`src/rtl/alu_wb_buffer_if.sv`:
```
// -----------------------------------------------------------------------------
// alu_wb_buffer_if
// Bundles the ALU-side input, the register-file write port, the forwarding
// lookup ports and the occupancy readout of the ALU writeback buffer.
//
// Handshake semantics (both channels): a transfer happens on a rising clock
// edge where valid and ready are both 1. The producer must not make valid
// depend on ready. Ex channel: ex_valid_i / ex_ready_o (buffer is consumer).
// Rf channel: rf_we_o / rf_ready_i (buffer is producer); once rf_we_o is
// raised it stays high with stable rf_waddr_o / rf_wdata_o until transferred.
//
// Modports:
//   slave  - the writeback buffer itself
//   master - the environment (ALU, register file, operand-read stage)
// -----------------------------------------------------------------------------
interface alu_wb_buffer_if #(
  parameter int XLEN       = 32,
  parameter int RegAddrW   = 5,
  parameter int Depth      = 2,
  parameter int NumFwdPort = 2
);
  logic                                ex_valid_i;
  logic                                ex_ready_o;
  logic                                ex_we_i;
  logic [RegAddrW-1:0]                 ex_rd_i;
  logic [XLEN-1:0]                     ex_wdata_i;
  logic                                rf_we_o;
  logic                                rf_ready_i;
  logic [RegAddrW-1:0]                 rf_waddr_o;
  logic [XLEN-1:0]                     rf_wdata_o;
  logic [NumFwdPort-1:0][RegAddrW-1:0] fwd_raddr_i;
  logic [NumFwdPort-1:0]               fwd_hit_o;
  logic [NumFwdPort-1:0][XLEN-1:0]     fwd_data_o;
  logic [$clog2(Depth):0]              count_o;

  modport slave (
    input  ex_valid_i, ex_we_i, ex_rd_i, ex_wdata_i, rf_ready_i, fwd_raddr_i,
    output ex_ready_o, rf_we_o, rf_waddr_o, rf_wdata_o, fwd_hit_o, fwd_data_o,
           count_o
  );

  modport master (
    output ex_valid_i, ex_we_i, ex_rd_i, ex_wdata_i, rf_ready_i, fwd_raddr_i,
    input  ex_ready_o, rf_we_o, rf_waddr_o, rf_wdata_o, fwd_hit_o, fwd_data_o,
           count_o
  );
endinterface

```
`src/rtl/alu_wb_buffer.sv`:
```
// -----------------------------------------------------------------------------
// alu_wb_buffer
// Writeback stage after the integer ALU. Results that write a non-zero
// register are queued in a small in-order FIFO and drained to the shared
// register-file write port. Buffered results are forwarded youngest-first to
// the operand-read stage while they are pending.
//
// Ports:
//   clk_i  - clock, all state on the rising edge
//   rst_ni - asynchronous active-low reset
//   bus    - alu_wb_buffer_if.slave (ex_*, rf_*, fwd_*, count_o)
// -----------------------------------------------------------------------------
module alu_wb_buffer #(
  parameter int XLEN       = 32,
  parameter int RegAddrW   = 5,
  parameter int Depth      = 2,
  parameter int NumFwdPort = 2
) (
  input  logic            clk_i,
  input  logic            rst_ni,
  alu_wb_buffer_if.slave  bus
);
  localparam int PtrW = $clog2(Depth);
  localparam int CntW = PtrW + 1;
  localparam logic [PtrW-1:0] PtrOne = PtrW'(1);
  localparam logic [CntW-1:0] CntOne = CntW'(1);
  localparam logic [CntW-1:0] DepthC = CntW'(Depth);

  logic [Depth-1:0]                r_valid;
  logic [Depth-1:0][RegAddrW-1:0]  r_rd;
  logic [Depth-1:0][XLEN-1:0]      r_data;
  logic [PtrW-1:0]                 r_wptr;
  logic [PtrW-1:0]                 r_rptr;
  logic [CntW-1:0]                 r_count;

  logic w_ready;
  logic w_accept;
  logic w_store;
  logic w_head_valid;
  logic w_pop;

  // Ready is a function of registered occupancy only; gating with rst_ni
  // forces it low while reset is asserted.
  assign w_ready      = rst_ni & (r_count < DepthC);
  assign w_accept     = bus.ex_valid_i & w_ready;
  assign w_store      = w_accept & bus.ex_we_i & (bus.ex_rd_i != '0);
  assign w_head_valid = r_valid[r_rptr];
  assign w_pop        = w_head_valid & bus.rf_ready_i;

  assign bus.ex_ready_o = w_ready;
  assign bus.rf_we_o    = w_head_valid;
  assign bus.rf_waddr_o = w_head_valid ? r_rd[r_rptr]   : '0;
  assign bus.rf_wdata_o = w_head_valid ? r_data[r_rptr] : '0;
  assign bus.count_o    = r_count;

  // Store never targets the head slot being popped: a store needs a free slot
  // (not full) and a pop needs a valid head (not empty), so with both active
  // the write pointer is never equal to the read pointer.
  always_ff @(posedge clk_i or negedge rst_ni) begin
    if (!rst_ni) begin
      r_valid <= '0;
      r_rd    <= '0;
      r_data  <= '0;
      r_wptr  <= '0;
      r_rptr  <= '0;
      r_count <= '0;
    end else begin
      if (w_store) begin
        r_valid[r_wptr] <= 1'b1;
        r_rd[r_wptr]    <= bus.ex_rd_i;
        r_data[r_wptr]  <= bus.ex_wdata_i;
        r_wptr          <= r_wptr + PtrOne;
      end
      if (w_pop) begin
        r_valid[r_rptr] <= 1'b0;
        r_rptr          <= r_rptr + PtrOne;
      end
      case ({w_store, w_pop})
        2'b10:   r_count <= r_count + CntOne;
        2'b01:   r_count <= r_count - CntOne;
        default: r_count <= r_count;
      endcase
    end
  end

  // Forwarding: walk entries oldest to youngest starting at the head, so a
  // later match overrides an earlier one and the youngest value wins.
  always_comb begin : fwd_comb
    logic [PtrW-1:0] idx;
    idx            = '0;
    bus.fwd_hit_o  = '0;
    bus.fwd_data_o = '0;
    for (int p = 0; p < NumFwdPort; p++) begin
      for (int k = 0; k < Depth; k++) begin
        idx = r_rptr + PtrW'(k);
        if (r_valid[idx] && (bus.fwd_raddr_i[p] != '0) &&
            (r_rd[idx] == bus.fwd_raddr_i[p])) begin
          bus.fwd_hit_o[p]  = 1'b1;
          bus.fwd_data_o[p] = r_data[idx];
        end
      end
    end
  end

  a_no_store_full: assert property (@(posedge clk_i) disable iff (!rst_ni)
    w_store |-> (r_count < DepthC));
  a_no_pop_empty: assert property (@(posedge clk_i) disable iff (!rst_ni)
    w_pop |-> (r_count != '0));
  a_count_matches: assert property (@(posedge clk_i) disable iff (!rst_ni)
    ($countones(r_valid) == int'(r_count)));
endmodule

```
`src/flat_wrapper.sv`:
```
// flat-port wrapper written by rule: the top's interface ports become plain ports
module alu_wb_buffer_flat 
#(
  parameter int XLEN       = 32,
  parameter int RegAddrW   = 5,
  parameter int Depth      = 2,
  parameter int NumFwdPort = 2
)
  (clk_i, rst_ni, bus_ex_valid_i, bus_ex_we_i, bus_ex_rd_i, bus_ex_wdata_i, bus_rf_ready_i, bus_fwd_raddr_i, bus_ex_ready_o, bus_rf_we_o, bus_rf_waddr_o, bus_rf_wdata_o, bus_fwd_hit_o, bus_fwd_data_o, bus_count_o);
  alu_wb_buffer_if #(.XLEN(XLEN), .RegAddrW(RegAddrW), .Depth(Depth), .NumFwdPort(NumFwdPort)) bus_i ();
  input  logic clk_i;
  input  logic rst_ni;
  input wire logic [$bits(bus_i.ex_valid_i)-1:0] bus_ex_valid_i;
  input wire logic [$bits(bus_i.ex_we_i)-1:0] bus_ex_we_i;
  input wire logic [$bits(bus_i.ex_rd_i)-1:0] bus_ex_rd_i;
  input wire logic [$bits(bus_i.ex_wdata_i)-1:0] bus_ex_wdata_i;
  input wire logic [$bits(bus_i.rf_ready_i)-1:0] bus_rf_ready_i;
  input wire logic [$bits(bus_i.fwd_raddr_i)-1:0] bus_fwd_raddr_i;
  output wire logic [$bits(bus_i.ex_ready_o)-1:0] bus_ex_ready_o;
  output wire logic [$bits(bus_i.rf_we_o)-1:0] bus_rf_we_o;
  output wire logic [$bits(bus_i.rf_waddr_o)-1:0] bus_rf_waddr_o;
  output wire logic [$bits(bus_i.rf_wdata_o)-1:0] bus_rf_wdata_o;
  output wire logic [$bits(bus_i.fwd_hit_o)-1:0] bus_fwd_hit_o;
  output wire logic [$bits(bus_i.fwd_data_o)-1:0] bus_fwd_data_o;
  output wire logic [$bits(bus_i.count_o)-1:0] bus_count_o;
  assign bus_i.ex_valid_i = bus_ex_valid_i;
  assign bus_i.ex_we_i = bus_ex_we_i;
  assign bus_i.ex_rd_i = bus_ex_rd_i;
  assign bus_i.ex_wdata_i = bus_ex_wdata_i;
  assign bus_i.rf_ready_i = bus_rf_ready_i;
  assign bus_i.fwd_raddr_i = bus_fwd_raddr_i;
  assign bus_ex_ready_o = bus_i.ex_ready_o;
  assign bus_rf_we_o = bus_i.rf_we_o;
  assign bus_rf_waddr_o = bus_i.rf_waddr_o;
  assign bus_rf_wdata_o = bus_i.rf_wdata_o;
  assign bus_fwd_hit_o = bus_i.fwd_hit_o;
  assign bus_fwd_data_o = bus_i.fwd_data_o;
  assign bus_count_o = bus_i.count_o;
  alu_wb_buffer #(.XLEN(XLEN), .RegAddrW(RegAddrW), .Depth(Depth), .NumFwdPort(NumFwdPort)) u_core (.clk_i(clk_i), .rst_ni(rst_ni), .bus(bus_i));
endmodule
```
`config.mk`:
```
export PLATFORM = ihp-sg13g2
export DESIGN_NAME = alu_wb_buffer_flat
export DESIGN_NICKNAME = d
export VERILOG_FILES = /design/src/rtl/alu_wb_buffer_if.sv /design/src/rtl/alu_wb_buffer.sv /design/src/flat_wrapper.sv
export SDC_FILE = /design/constraint.sdc
export NUM_CORES = 1
export LEC_CHECK = 0
export BUFFER_PORTS_ARGS = -buffer_cell sg13g2_buf_2
export CORE_MARGIN = 20
export CORE_UTILIZATION = 45
export CTS_CLUSTER_SIZE = 6
export DETAILED_ROUTE_END_ITERATION = 16
export GPL_ROUTABILITY_DRIVEN = 1
export MAX_ROUTING_LAYER = Metal4
export PLACE_DENSITY = 0.69
export SETUP_SLACK_MARGIN = 0.02
export SYNTH_ARGS = -nofsm -noshare
export SYNTH_HDL_FRONTEND = slang
export SYNTH_SLANG_ARGS = --single-unit
export TNS_END_PERCENT = 100
```
`constraint.sdc`:
```
create_clock -name clk_i -period 2 [get_ports clk_i]
set_input_delay 0.2 -clock clk_i [delete_from_list [all_inputs] [get_ports clk_i]]
set_output_delay 0.2 -clock clk_i [all_outputs]
set_load 0.01 [all_outputs]
```
==> impl_metrics.env, run 1 <==
export IMPL_status="finished, violations left"
export IMPL_violations="fanout limit"
export IMPL_syn_area_per_cell_um2=18.9
export IMPL_die_w_um=193
export IMPL_drv_slew=0
export IMPL_setup_violations=0
export IMPL_row_count=39
export IMPL_cts_path_max_buffers=2
export IMPL_synth_seq_area_share=0.371
export IMPL_crit_path_frequent_cell="buf_8"
export IMPL_slew_headroom=0.786
export IMPL_synth_distinct_cells=30
export IMPL_diodes=0
export IMPL_fin_area_um2=13300
export IMPL_grt_pass1_vias=5373
export IMPL_syn_inst=560
export IMPL_cp_cell_sequence="buf_8 -> mux2_2 -> xor2_1 -> or4_1 -> nor3_2 -> buf_8 -> buf_8 -> mux2_1 -> buf_2"
export IMPL_cts_sinks=80
export IMPL_drt_pass1_iterations=4
export IMPL_grtUsageTotal=0.129
export IMPL_die_h_um=193
export IMPL_critPathCaptureType="output port"
export IMPL_max_freq_mhz=511
export IMPL_final_setup_worst_slack_ns=0.0414
export IMPL_synth_area_um2=10600
export IMPL_wl_metal3_um=12100
export IMPL_ys_seq_elements=80
export IMPL_dp_slack_ns=0.0451
export IMPL_globalplace_congestion=0.748
export IMPL_nWellTaps=0
export IMPL_cap_violations=0
export IMPL_cp_required_ns=1.80
export IMPL_grt_pass1_wl_um=38800
export IMPL_hold_path_class="primary input to flop"
export IMPL_antenna_found_initial=0
export IMPL_postRouteAntennaNets=0
export IMPL_drv_fanout=1
export IMPL_critical_path_top_delay_family="buffers and inverters"
export IMPL_cpMaxStageDelayCell="dfrbpq_2"
export IMPL_grt_max_degree=17
export IMPL_yosysWarnings=1
export IMPL_worstSetupPathType="flop to output port"
export IMPL_coreArea_um2=22500
export IMPL_cp_max_fo=8
export IMPL_hold_slack_ns=0.106
export IMPL_start_util=0.470
export IMPL_io_pins=159
export IMPL_vias_per_cell=6.34
export IMPL_grt_ovfl_total=0
export IMPL_arrival_ns=1.76
export IMPL_nets=842
export IMPL_crit_buf_inv=4
export IMPL_cts_root_buf="buf_8"
export IMPL_critPathMaxStageDelay_ns=0.22
export IMPL_drc_errors=0
export IMPL_rsz0062_at_grt="yes"
export IMPL_port_buffers=158
export IMPL_wl_metal2_um=13400
export IMPL_area_growth_pct=26.2
export IMPL_peakVddDrop_mv=21.3
export IMPL_cts_buffers=17
export IMPL_placed_cell_area_um2=12000
export IMPL_fin_skew_ns=0.00282
export IMPL_dr_wl_metal4_um=696
export IMPL_worst_pin_slew_ns=0.536
export IMPL_htree_levels=4
export IMPL_routed_wl_um=26100
export IMPL_power_leakage_nw=679
export IMPL_hpwl_um=21100
export IMPL_dp_cells=755
export IMPL_via_count=4994
export IMPL_min_period_ns=1.96
export IMPL_drive_gt1_frac=0.319
export IMPL_clock_latency_ns=0.29
export IMPL_finalPower_w=0.00906
export IMPL_final_hold_violation_count=0
export IMPL_fin_cells=788
export IMPL_cts_tree="done"
export IMPL_p_per_area_nw_per_um2=680
export IMPL_wl_per_cell_um=33.2
export IMPL_clk_pin_slew_ns=0.03
export IMPL_drt_iter0_drc=276
export IMPL_die_area_um2=37400
export IMPL_fin_crit_sh=0.979
export IMPL_syn_nets=612
export IMPL_startpoint_type="flop"
## per-stage QoR
stage | utilization | setup TNS (ns)
after floorplan | - | 0
after global placement | 0.534 | 0
after detailed placement | 0.535 | 0
after CTS | 0.577 | 0
after global routing | 0.593 | -0.400
final | 0.593 | 0
## logic make-up after synthesis
| kind of cell | count (synthesis) | share of synthesized area |
|---|---|---|
| and+or+nand+nor | 167 | 0.147 |
| muxes | 214 | 0.368 |
| DFF | 80 | 0.371 |
| AOI/OAI and AO/OA | 9 | 0.00858 |
| xor gates and xnor gates | 23 | 0.0316 |
| buffers and inverters | 67 | 0.0747 |
## layout make-up
class | count | area (µm²)
Fill cell | 1176 | 9160
Multi-Input combinational cell | 413 | 5970
Sequential cell | 80 | 3920
Timing Repair Buffer | 260 | 2600
Clock buffer | 17 | 749
Inverter | 18 | 98.0
## cell usage after synthesis
master	n	share of area
buf_2	17	0.015
nor3_1	19	0.016
dfrbpq_1	80	0.37
buf_1	11	0.0076
inv_1	18	0.0093
nand3_1	31	0.027
nor2_2	1	0.0010
nor4_2	1	0.0021
buf_8	10	0.022
buf_16	2	0.0086
o21ai_1	2	0.0017
nand4_1	4	0.0041
nor2_1	32	0.022
nand2_2	1	0.0010
xnor2_1	17	0.023
nor2b_1	4	0.0034
or4_1	2	0.0027
nand2b_1	4	0.0034
a21o_1	2	0.0024
mux2_1	211	0.36
xor2_1	6	0.0082
a21oi_1	4	0.0034
mux2_2	3	0.0057
nand2_1	22	0.015
or2_1	2	0.0017
nor4_1	10	0.010
a22oi_1	1	0.0010
nor3_2	11	0.017
and2_1	23	0.020
buf_4	9	0.012
## per-layer routing
| layer | track usage | share of wire |
|---|---|---|
| Metal5 | - | 0 |
| Metal4 | 0.000723 | 0.027 |
| Metal3 | 0.152 | 0.46 |
| Metal2 | 0.227 | 0.51 |
## sequential cells by signal, summed over array words and instances (netlist names)
signal              count
u_core.r_rd            10
u_core.r_rptr           1
u_core.bus.count_o      2
u_core.r_wptr           1
u_core.r_data          64
u_core.r_valid          2
## layout by cell type (no fill, tap or decap), types with 4 or more instances in the layout
master | netlist | layout
nand4_1 | 4 | 4
buf_4 | 9 | 10
xor2_1 | 6 | 6
inv_1 | 18 | 18
nor2b_1 | 4 | 4
a21oi_1 | 4 | 4
nand2b_1 | 4 | 4
and2_1 | 23 | 23
nand3_1 | 31 | 31
nor4_2 | 1 | 9
buf_16 | 2 | 20
nor3_1 | 19 | 17
buf_2 | 17 | 178
dfrbpq_1 | 80 | 79
buf_1 | 11 | 58
mux2_2 | 3 | 6
nor3_2 | 11 | 13
nor2_1 | 32 | 32
buf_8 | 10 | 11
xnor2_1 | 17 | 17
mux2_1 | 211 | 208
nand2_1 | 22 | 21
## power by group
part / internal, W / total [W] / switching, W
registers: 0.00323 / 0.00362 / 0.000392
clock network: 0.00119 / 0.00170 / 0.000504
logic: 0.00197 / 0.00374 / 0.00177
## worst paths after layout
| kind | depth (start not counted) | to | startpoint | slack (ns) |
|---|---|---|---|---|
| min | 2 | u_core.r_data[8] | bus_ex_wdata_i[8] | 0.11 |
| min in group asynchronous | 1 | u_core.r_data[21] | rst_ni | 0.15 |
| max in group asynchronous | 4 | u_core.r_data[42] | rst_ni | 1.06 |
| max | 9 | bus_fwd_data_o[39] | u_core.r_rptr | 0.04 |
| min reg2reg | 1 | u_core.bus.count_o[1] | u_core.bus.count_o[1] | 0.31 |
| max reg2reg | 7 | u_core.r_data[43] | u_core.bus.count_o[1] | 0.51 |
## repair_timing
item / CTS / global route
setup endpoints to repair: 65 / 64
gates resized for setup: 31 / 38
hold buffers: 0 / 0
setup buffers: 5 / 11
pin swaps: 3 / 11
(Power assumes the default switching activity.)
==> run 2: changes to the inputs <==
--- a/config.mk
+++ b/config.mk
@@ -5,7 +5,8 @@
 export SDC_FILE = /design/constraint.sdc
 export NUM_CORES = 1
 export LEC_CHECK = 0
-export BUFFER_PORTS_ARGS = -buffer_cell sg13g2_buf_2
+export ABC_AREA = 1
+export BUFFER_PORTS_ARGS = -buffer_cell sg13g2_buf_4
 export CORE_MARGIN = 20
 export CORE_UTILIZATION = 45
 export CTS_CLUSTER_SIZE = 6
==> run 2 against run 1 <==
Routed wire length fell by 5.3%. Critical endpoint is now bus_fwd_data_o[40]. The flow still finishes with violations (fanout limit). Hold slack got worse by 0.035 ns. Critical path type unchanged. Clock power barely moved. Total power rose by 0.47%. Maximum frequency rose by 3.8%. Setup slack improved by 0.072 ns. Largest power group unchanged. Area after synthesis rose by 1.7%. Register-to-register slack improved by 0.05 ns.
==> impl_metrics.env, run 2 <==
export IMPL_status="finished, violations left"
export IMPL_yosys_area_top_type="dfrbpq_1"
export IMPL_die_w_um=195
export IMPL_io_pins=159
export IMPL_critPathCaptureType="output port"
export IMPL_max_freq_mhz=530
export IMPL_largest_register_ffs=64
export IMPL_syn_nets=949
export IMPL_r2r_slack_ns=0.56
export IMPL_synth_top_flop_cell="dfrbpq_1"
export IMPL_p_comb_frac=0.420
export IMPL_startpoint_type="flop"
export IMPL_area_growth_pct=31.2
export IMPL_final_hold_violation_count=0
export IMPL_r2r_start="u_core.r_rptr"
export IMPL_synth_distinct_cells=22
export IMPL_reg_largest_list="u_core.r_data (64), u_core.r_rd (10)"
export IMPL_clkPwrFrac=0.187
export IMPL_drt_pass1_iterations=5
export IMPL_violations="fanout limit"
export IMPL_die_area_um2=37900
export IMPL_ff2ff_path_depth=9
export IMPL_coreArea_um2=23300
export IMPL_dr_wl_metal4_um=491
export IMPL_clk_pin_slew_ns=0.03
export IMPL_final_setup_worst_slack_ns=0.114
export IMPL_hpwl_um=20500
export IMPL_r2r_end="u_core.bus.count_o[1]"
export IMPL_cts_root_buf="buf_8"
export IMPL_postRouteAntennaNets=0
export IMPL_wl_metal2_um=13400
export IMPL_final_cell_mix="234 x nand2_1, 168 x buf_4, 117 x inv_1, 109 x o21ai_1, 84 x nand3_1"
export IMPL_cts_buffers=17
export IMPL_min_path_cells=2
export IMPL_dp_slack_ns=0.127
export IMPL_syn_inst=897
export IMPL_nWellTaps=0
export IMPL_peakVddDrop_mv=18.0
export IMPL_layout_commonest_cell="nand2_1"
export IMPL_drt_iter0_drc=270
export IMPL_slew_headroom=0.881
export IMPL_min_to="u_core.r_valid[1]"
export IMPL_cp_max_fo=8
export IMPL_grt_pass1_vias=6164
export IMPL_synth_area_um2=10800
export IMPL_wl_per_cell_um=22.0
export IMPL_p_seq_frac=0.394
export IMPL_cts_path_max_buffers=2
export IMPL_drc_errors=0
export IMPL_yosysMostFrequentCell="nand2_1"
export IMPL_ys_seq_elements=80
export IMPL_yosysWarnings=1
export IMPL_fin_setup_tns_ns=0
export IMPL_nets=1181
export IMPL_grt_ovfl_total=0
export IMPL_hold_path_class="primary input to flop"
export IMPL_diodes=0
export IMPL_power_switching_w=0.00294
export IMPL_synth_seq_area_share=0.364
export IMPL_p_int_w=0.00617
export IMPL_worst_pin_slew_ns=0.298
export IMPL_power_leakage_nw=674
export IMPL_wl_metal3_um=10900
export IMPL_via_count=6081
export IMPL_synth_area_leaders="dfrbpq_1 36%, nand2_1 16%, o21ai_1 9.2%, nand3_1 7.1%, inv_1 5.9%"
export IMPL_cts_sinks=80
export IMPL_hp_start="bus_rf_ready_i"
export IMPL_htree_levels=4
export IMPL_fin_cells=1127
export IMPL_grt_pass1_wl_um=38800
export IMPL_top_register="u_core.r_data"
export IMPL_cp_required_ns=1.80
export IMPL_fill_cells=1336
export IMPL_row_count=40
export IMPL_die_h_um=195
export IMPL_routed_wl_um=24800
export IMPL_clock_latency_ns=0.29
export IMPL_start_util=0.462
export IMPL_antenna_found_initial=0
export IMPL_syn_area_per_cell_um2=12.0
export IMPL_drv_fanout=1
export IMPL_switching_share=0.323
export IMPL_drive_gt1_frac=0.200
export IMPL_setup_violations=0
export IMPL_arrival_ns=1.69
export IMPL_globalplace_congestion=0.688
export IMPL_grtUsageTotal=0.120
export IMPL_yosysTopAreaCellShare=0.364
export IMPL_worstSetupPathType="flop to output port"
export IMPL_drv_slew=0
export IMPL_fin_skew_ns=0.00408
export IMPL_vias_per_cell=5.40
export IMPL_port_buffers=158
export IMPL_synth_common_cells="240 x nand2_1, 117 x inv_1, 109 x o21ai_1, 84 x nand3_1, 81 x nor2_1"
export IMPL_rsz0062_at_grt="yes"
export IMPL_grt_max_degree=17
export IMPL_cts_tree="done"
export IMPL_fin_crit_sh=0.943
export IMPL_cap_violations=0
export IMPL_finalPower_w=0.00911
export IMPL_multi_input_area_um2=5430
export IMPL_dp_cells=1101
export IMPL_p_per_area_nw_per_um2=645
export IMPL_final_seq_area_um2=3920
export IMPL_min_period_ns=1.89
==> run 2: repair_timing <==
item	in CTS	in global routing
endpoints found under the setup margin	71	66
hold buffers	0	0
gates resized for setup	12	27
pin swaps	0	1
setup buffers	1	8
==> run 2: cells by family after synthesis <==
kind of cell	share of synthesized area
AND/OR/NAND/NOR	0.358
flip-flops	0.364
buffers and inverters	0.133
XOR/XNOR	0.0135
AO/OA/AOI/OAI	0.132
==> run 2: worst max-delay path: stages, from the launching register on <==
cell and delay (ns):
dfrbpq_2 0.24, buf_8 0.11, buf_4 0.11, nand2_1 0.09
nand3_1 0.06, nand2_1 0.06, nor2_1 0.07, nand3_1 0.09
buf_4 0.11, buf_4 0.09, buf_2 0.11, nand2b_1 0.10
nand2_1 0.07, buf_4 0.10
==> run 2: final cells by class <==
cell class,count,area share
multi-input cells,639,0.385
flip-flops and latches,80,0.278
repair buffers,273,0.238
clock buffers,17,0.0531
inverters,118,0.0459
==> run 2: routing by layer <==
| metal | GRT usage | share of wire |
|---|---|---|
| Metal2 | 0.217 | 0.54 |
| Metal4 | 0 | 0.020 |
| Metal5 | - | 0 |
| Metal3 | 0.139 | 0.44 |
==> run 2: worst max path at each step <==
stage                  start                 end
2_1_floorplan  u_core.r_rptr  bus_fwd_data_o[34]
3_3_place_gp   u_core.r_rptr  bus_fwd_data_o[49]
3_5_place_dp   u_core.r_rptr  bus_fwd_data_o[49]
4_1_cts        u_core.r_rptr  bus_fwd_data_o[55]
5_1_grt        u_core.r_rptr  bus_fwd_data_o[40]
6_report       u_core.r_rptr  bus_fwd_data_o[40]
==> run 2: power by group through the flow <==
stage / logic (W) / registers, W / clock network, W
global route: 0.00428 / 0.00365 / 0.00178
finish: 0.00382 / 0.00359 / 0.00170
CTS: 0.00376 / 0.00359 / 0.00173
floorplan: 0.00247 / 0.00349 / 0
detailed placement: 0.00373 / 0.00360 / 0
global placement: 0.00367 / 0.00359 / 0
==> run 2: stage by stage <==
step	util	hold slack [ns]	cell area, µm²
finish	0.606	0.0705	14100
global route	0.606	0.0471	14100
CTS	0.598	0.0566	13900
detailed placement	0.565	0.282	13200
global placement	0.565	0.278	13200
floorplan	-	0.267	10800
==> run 3: changes to the inputs <==
--- a/config.mk
+++ b/config.mk
@@ -8,12 +8,13 @@
 export ABC_AREA = 1
 export BUFFER_PORTS_ARGS = -buffer_cell sg13g2_buf_4
 export CORE_MARGIN = 20
-export CORE_UTILIZATION = 45
+export CORE_UTILIZATION = 60
 export CTS_CLUSTER_SIZE = 6
 export DETAILED_ROUTE_END_ITERATION = 16
 export GPL_ROUTABILITY_DRIVEN = 1
+export HOLD_SLACK_MARGIN = 0.15
 export MAX_ROUTING_LAYER = Metal4
-export PLACE_DENSITY = 0.69
+export PLACE_DENSITY = 0.88
 export SETUP_SLACK_MARGIN = 0.02
 export SYNTH_ARGS = -nofsm -noshare
 export SYNTH_HDL_FRONTEND = slang
==> run 3 against run 2 <==
The run still ends with fanout limit unresolved. Core utilization grew 23 points. Cell count grew 3.7%. Via count grew 9.3%. Sequential share of layout area shrank 0.56 points. Hold slack gained 0.096 ns. Total power shrank 5.6%. Combinational power grew 5%. Clock power shrank 41%. Cell area grew 2.1%. Largest cell class unchanged.
==> impl_metrics.env, run 3 (same netlist as run 2, synthesis figures left out) <==
export IMPL_p_seq_frac=0.418
export IMPL_clock_latency_ns=0.33
export IMPL_cts_buffers=17
export IMPL_fin_cells=1169
export IMPL_antenna_found_initial=0
export IMPL_r2r_start="u_core.bus.count_o[1]"
export IMPL_fin_crit_sh=0.963
export IMPL_cts_path_max_buffers=2
export IMPL_critPathMaxStageDelay_ns=0.23
export IMPL_final_cell_mix="230 x nand2_1, 175 x buf_4, 117 x inv_1, 109 x o21ai_1, 84 x nand3_1"
export IMPL_placed_cell_area_um2=13100
export IMPL_slew_headroom=0.895
export IMPL_worstSetupPathType="flop to output port"
export IMPL_cts_root_buf="buf_4"
export IMPL_nWellTaps=0
export IMPL_largest_register_ffs=64
export IMPL_die_h_um=174
export IMPL_via_count=6646
export IMPL_htree_levels=4
export IMPL_drv_slew=0
export IMPL_dp_cells=1104
export IMPL_crit_path_frequent_cell="nand2_1"
export IMPL_status="finished, violations left"
export IMPL_violations="fanout limit"
export IMPL_layout_commonest_cell="nand2_1"
export IMPL_crit_buf_inv=5
export IMPL_fill_cells=695
export IMPL_min_path_cells=4
export IMPL_hpwl_um=20300
export IMPL_cts_tree="done"
export IMPL_grt_pass1_vias=6279
export IMPL_final_setup_worst_slack_ns=0.0745
export IMPL_grt_ovfl_total=0
export IMPL_vias_per_cell=5.69
export IMPL_r2r_slack_ns=0.53
export IMPL_dp_slack_ns=0.238
export IMPL_critical_path_top_delay_family="simple AND/OR/NAND/NOR gates"
export IMPL_drt_iter0_drc=388
export IMPL_clkPwrFrac=0.117
export IMPL_routed_wl_um=26000
export IMPL_grt_pass1_wl_um=40900
export IMPL_min_to="u_core.r_wptr"
export IMPL_ff2ff_path_depth=8
export IMPL_drc_errors=0
export IMPL_nets=1223
export IMPL_critPathCaptureType="output port"
export IMPL_globalplace_congestion=0.691
export IMPL_hold_slack_ns=0.167
export IMPL_switching_share=0.344
export IMPL_port_buffers=158
export IMPL_setup_violations=0
export IMPL_arrival_ns=1.73
export IMPL_rsz0062_at_grt="yes"
export IMPL_p_int_w=0.00564
export IMPL_postRouteAntennaNets=0
export IMPL_die_w_um=174
export IMPL_reg_largest_list="u_core.r_data (64), u_core.r_rd (10)"
export IMPL_area_growth_pct=33.9
export IMPL_hp_start="bus_ex_we_i"
export IMPL_cts_sinks=80
export IMPL_drive_gt1_frac=0.203
export IMPL_clk_pin_slew_ns=0.03
export IMPL_max_freq_mhz=519
export IMPL_grt_max_degree=17
export IMPL_start_util=0.627
export IMPL_p_comb_frac=0.465
export IMPL_peakVddDrop_mv=14.9
export IMPL_fin_area_um2=14400
export IMPL_power_leakage_nw=303
export IMPL_die_area_um2=30200
export IMPL_r2r_end="u_core.r_data[57]"
export IMPL_row_count=34
export IMPL_power_switching_w=0.00296
export IMPL_fin_skew_ns=0.00376
export IMPL_worst_pin_slew_ns=0.262
export IMPL_wl_per_cell_um=22.3
export IMPL_grtUsageTotal=0.159
export IMPL_top_register="u_core.r_data"
export IMPL_min_period_ns=1.93
export IMPL_cp_cell_sequence="buf_8 -> buf_1 -> nand2_1 -> nand2_2 -> nand2_1 -> nand2_1 -> nor2_1 -> nor2b_2 -> buf_8 -> buf_4 -> nand3_1 -> nand2_1 -> buf_4"
export IMPL_cap_violations=0
export IMPL_final_hold_violation_count=0
export IMPL_cp_max_fo=8
export IMPL_coreArea_um2=17100
export IMPL_io_pins=159
export IMPL_cpMaxStageDelayCell="dfrbpq_2"
export IMPL_drt_pass1_iterations=4
export IMPL_cp_required_ns=1.80
export IMPL_p_per_area_nw_per_um2=597
export IMPL_diodes=0
export IMPL_startpoint_type="flop"
export IMPL_hold_path_class="primary input to flop"
export IMPL_drv_fanout=1
export IMPL_fin_setup_tns_ns=0
## run 3: worst min-delay path, delay by kind of cell
family,cells,cell delay [ns]
simple gates,2,0.14
xor+xnor,1,0.07
buf+inv,1,0.06
## run 3: how the worst max path moves through the flow
| stage | from | end | slack, ns | cells after the start |
|---|---|---|---|---|
| final | u_core.r_rptr | bus_fwd_data_o[1] | 0.07 | 13 |
| after CTS | u_core.r_rptr | bus_fwd_data_o[20] | 0.03 | 14 |
| after detailed placement | u_core.r_rptr | bus_fwd_data_o[14] | 0.24 | 12 |
| after global placement | u_core.r_rptr | bus_fwd_data_o[14] | 0.26 | 13 |
| after global routing | u_core.r_rptr | bus_fwd_data_o[1] | -0.04 | 12 |
| after floorplan | u_core.r_rptr | bus_fwd_data_o[34] | 0.71 | 11 |
## run 3: cell type report
type,instances,area [µm²],area share
multi-input combinational,639,5450,0.378
timing repair buffer,315,4000,0.278
sequential,80,3920,0.272
inverter,118,648,0.0450
clock buffer,17,392,0.0272
## run 3: metal layers
metal | vias up | global-route usage | wire length, µm | part of all wire
Metal2 | 2963 | 0.314 | 14200 | 0.54
Metal5 | - | - | 0 | 0
Metal4 | 0 | 0.00372 | 1540 | 0.059
Metal3 | 278 | 0.160 | 10300 | 0.40
Metal1 | 3405 | - | - | -
## run 3: through the flow
step	power, W	utilization
4_1_cts	0.00842	0.828
2_1_floorplan	0.00596	-
3_5_place_dp	0.00731	0.762
6_report	0.00860	0.840
5_1_grt	0.00916	0.840
3_3_place_gp	0.00719	0.762
## run 3: timing repair
action	CTS	global route
setup buffers	4	5
setup endpoints to repair	66	95
gates resized for setup	18	47
hold buffers	39	0
hold endpoints to repair	77	0
pin swaps	1	3
## run 3: power groups by stage
stage | combinational (W) | sequential, W | clock, W
6_report | 0.00400 | 0.00359 | 0.00101
3_5_place_dp | 0.00372 | 0.00359 | 0
2_1_floorplan | 0.00247 | 0.00349 | 0
4_1_cts | 0.00382 | 0.00357 | 0.00102
3_3_place_gp | 0.00361 | 0.00358 | 0
5_1_grt | 0.00443 | 0.00365 | 0.00108
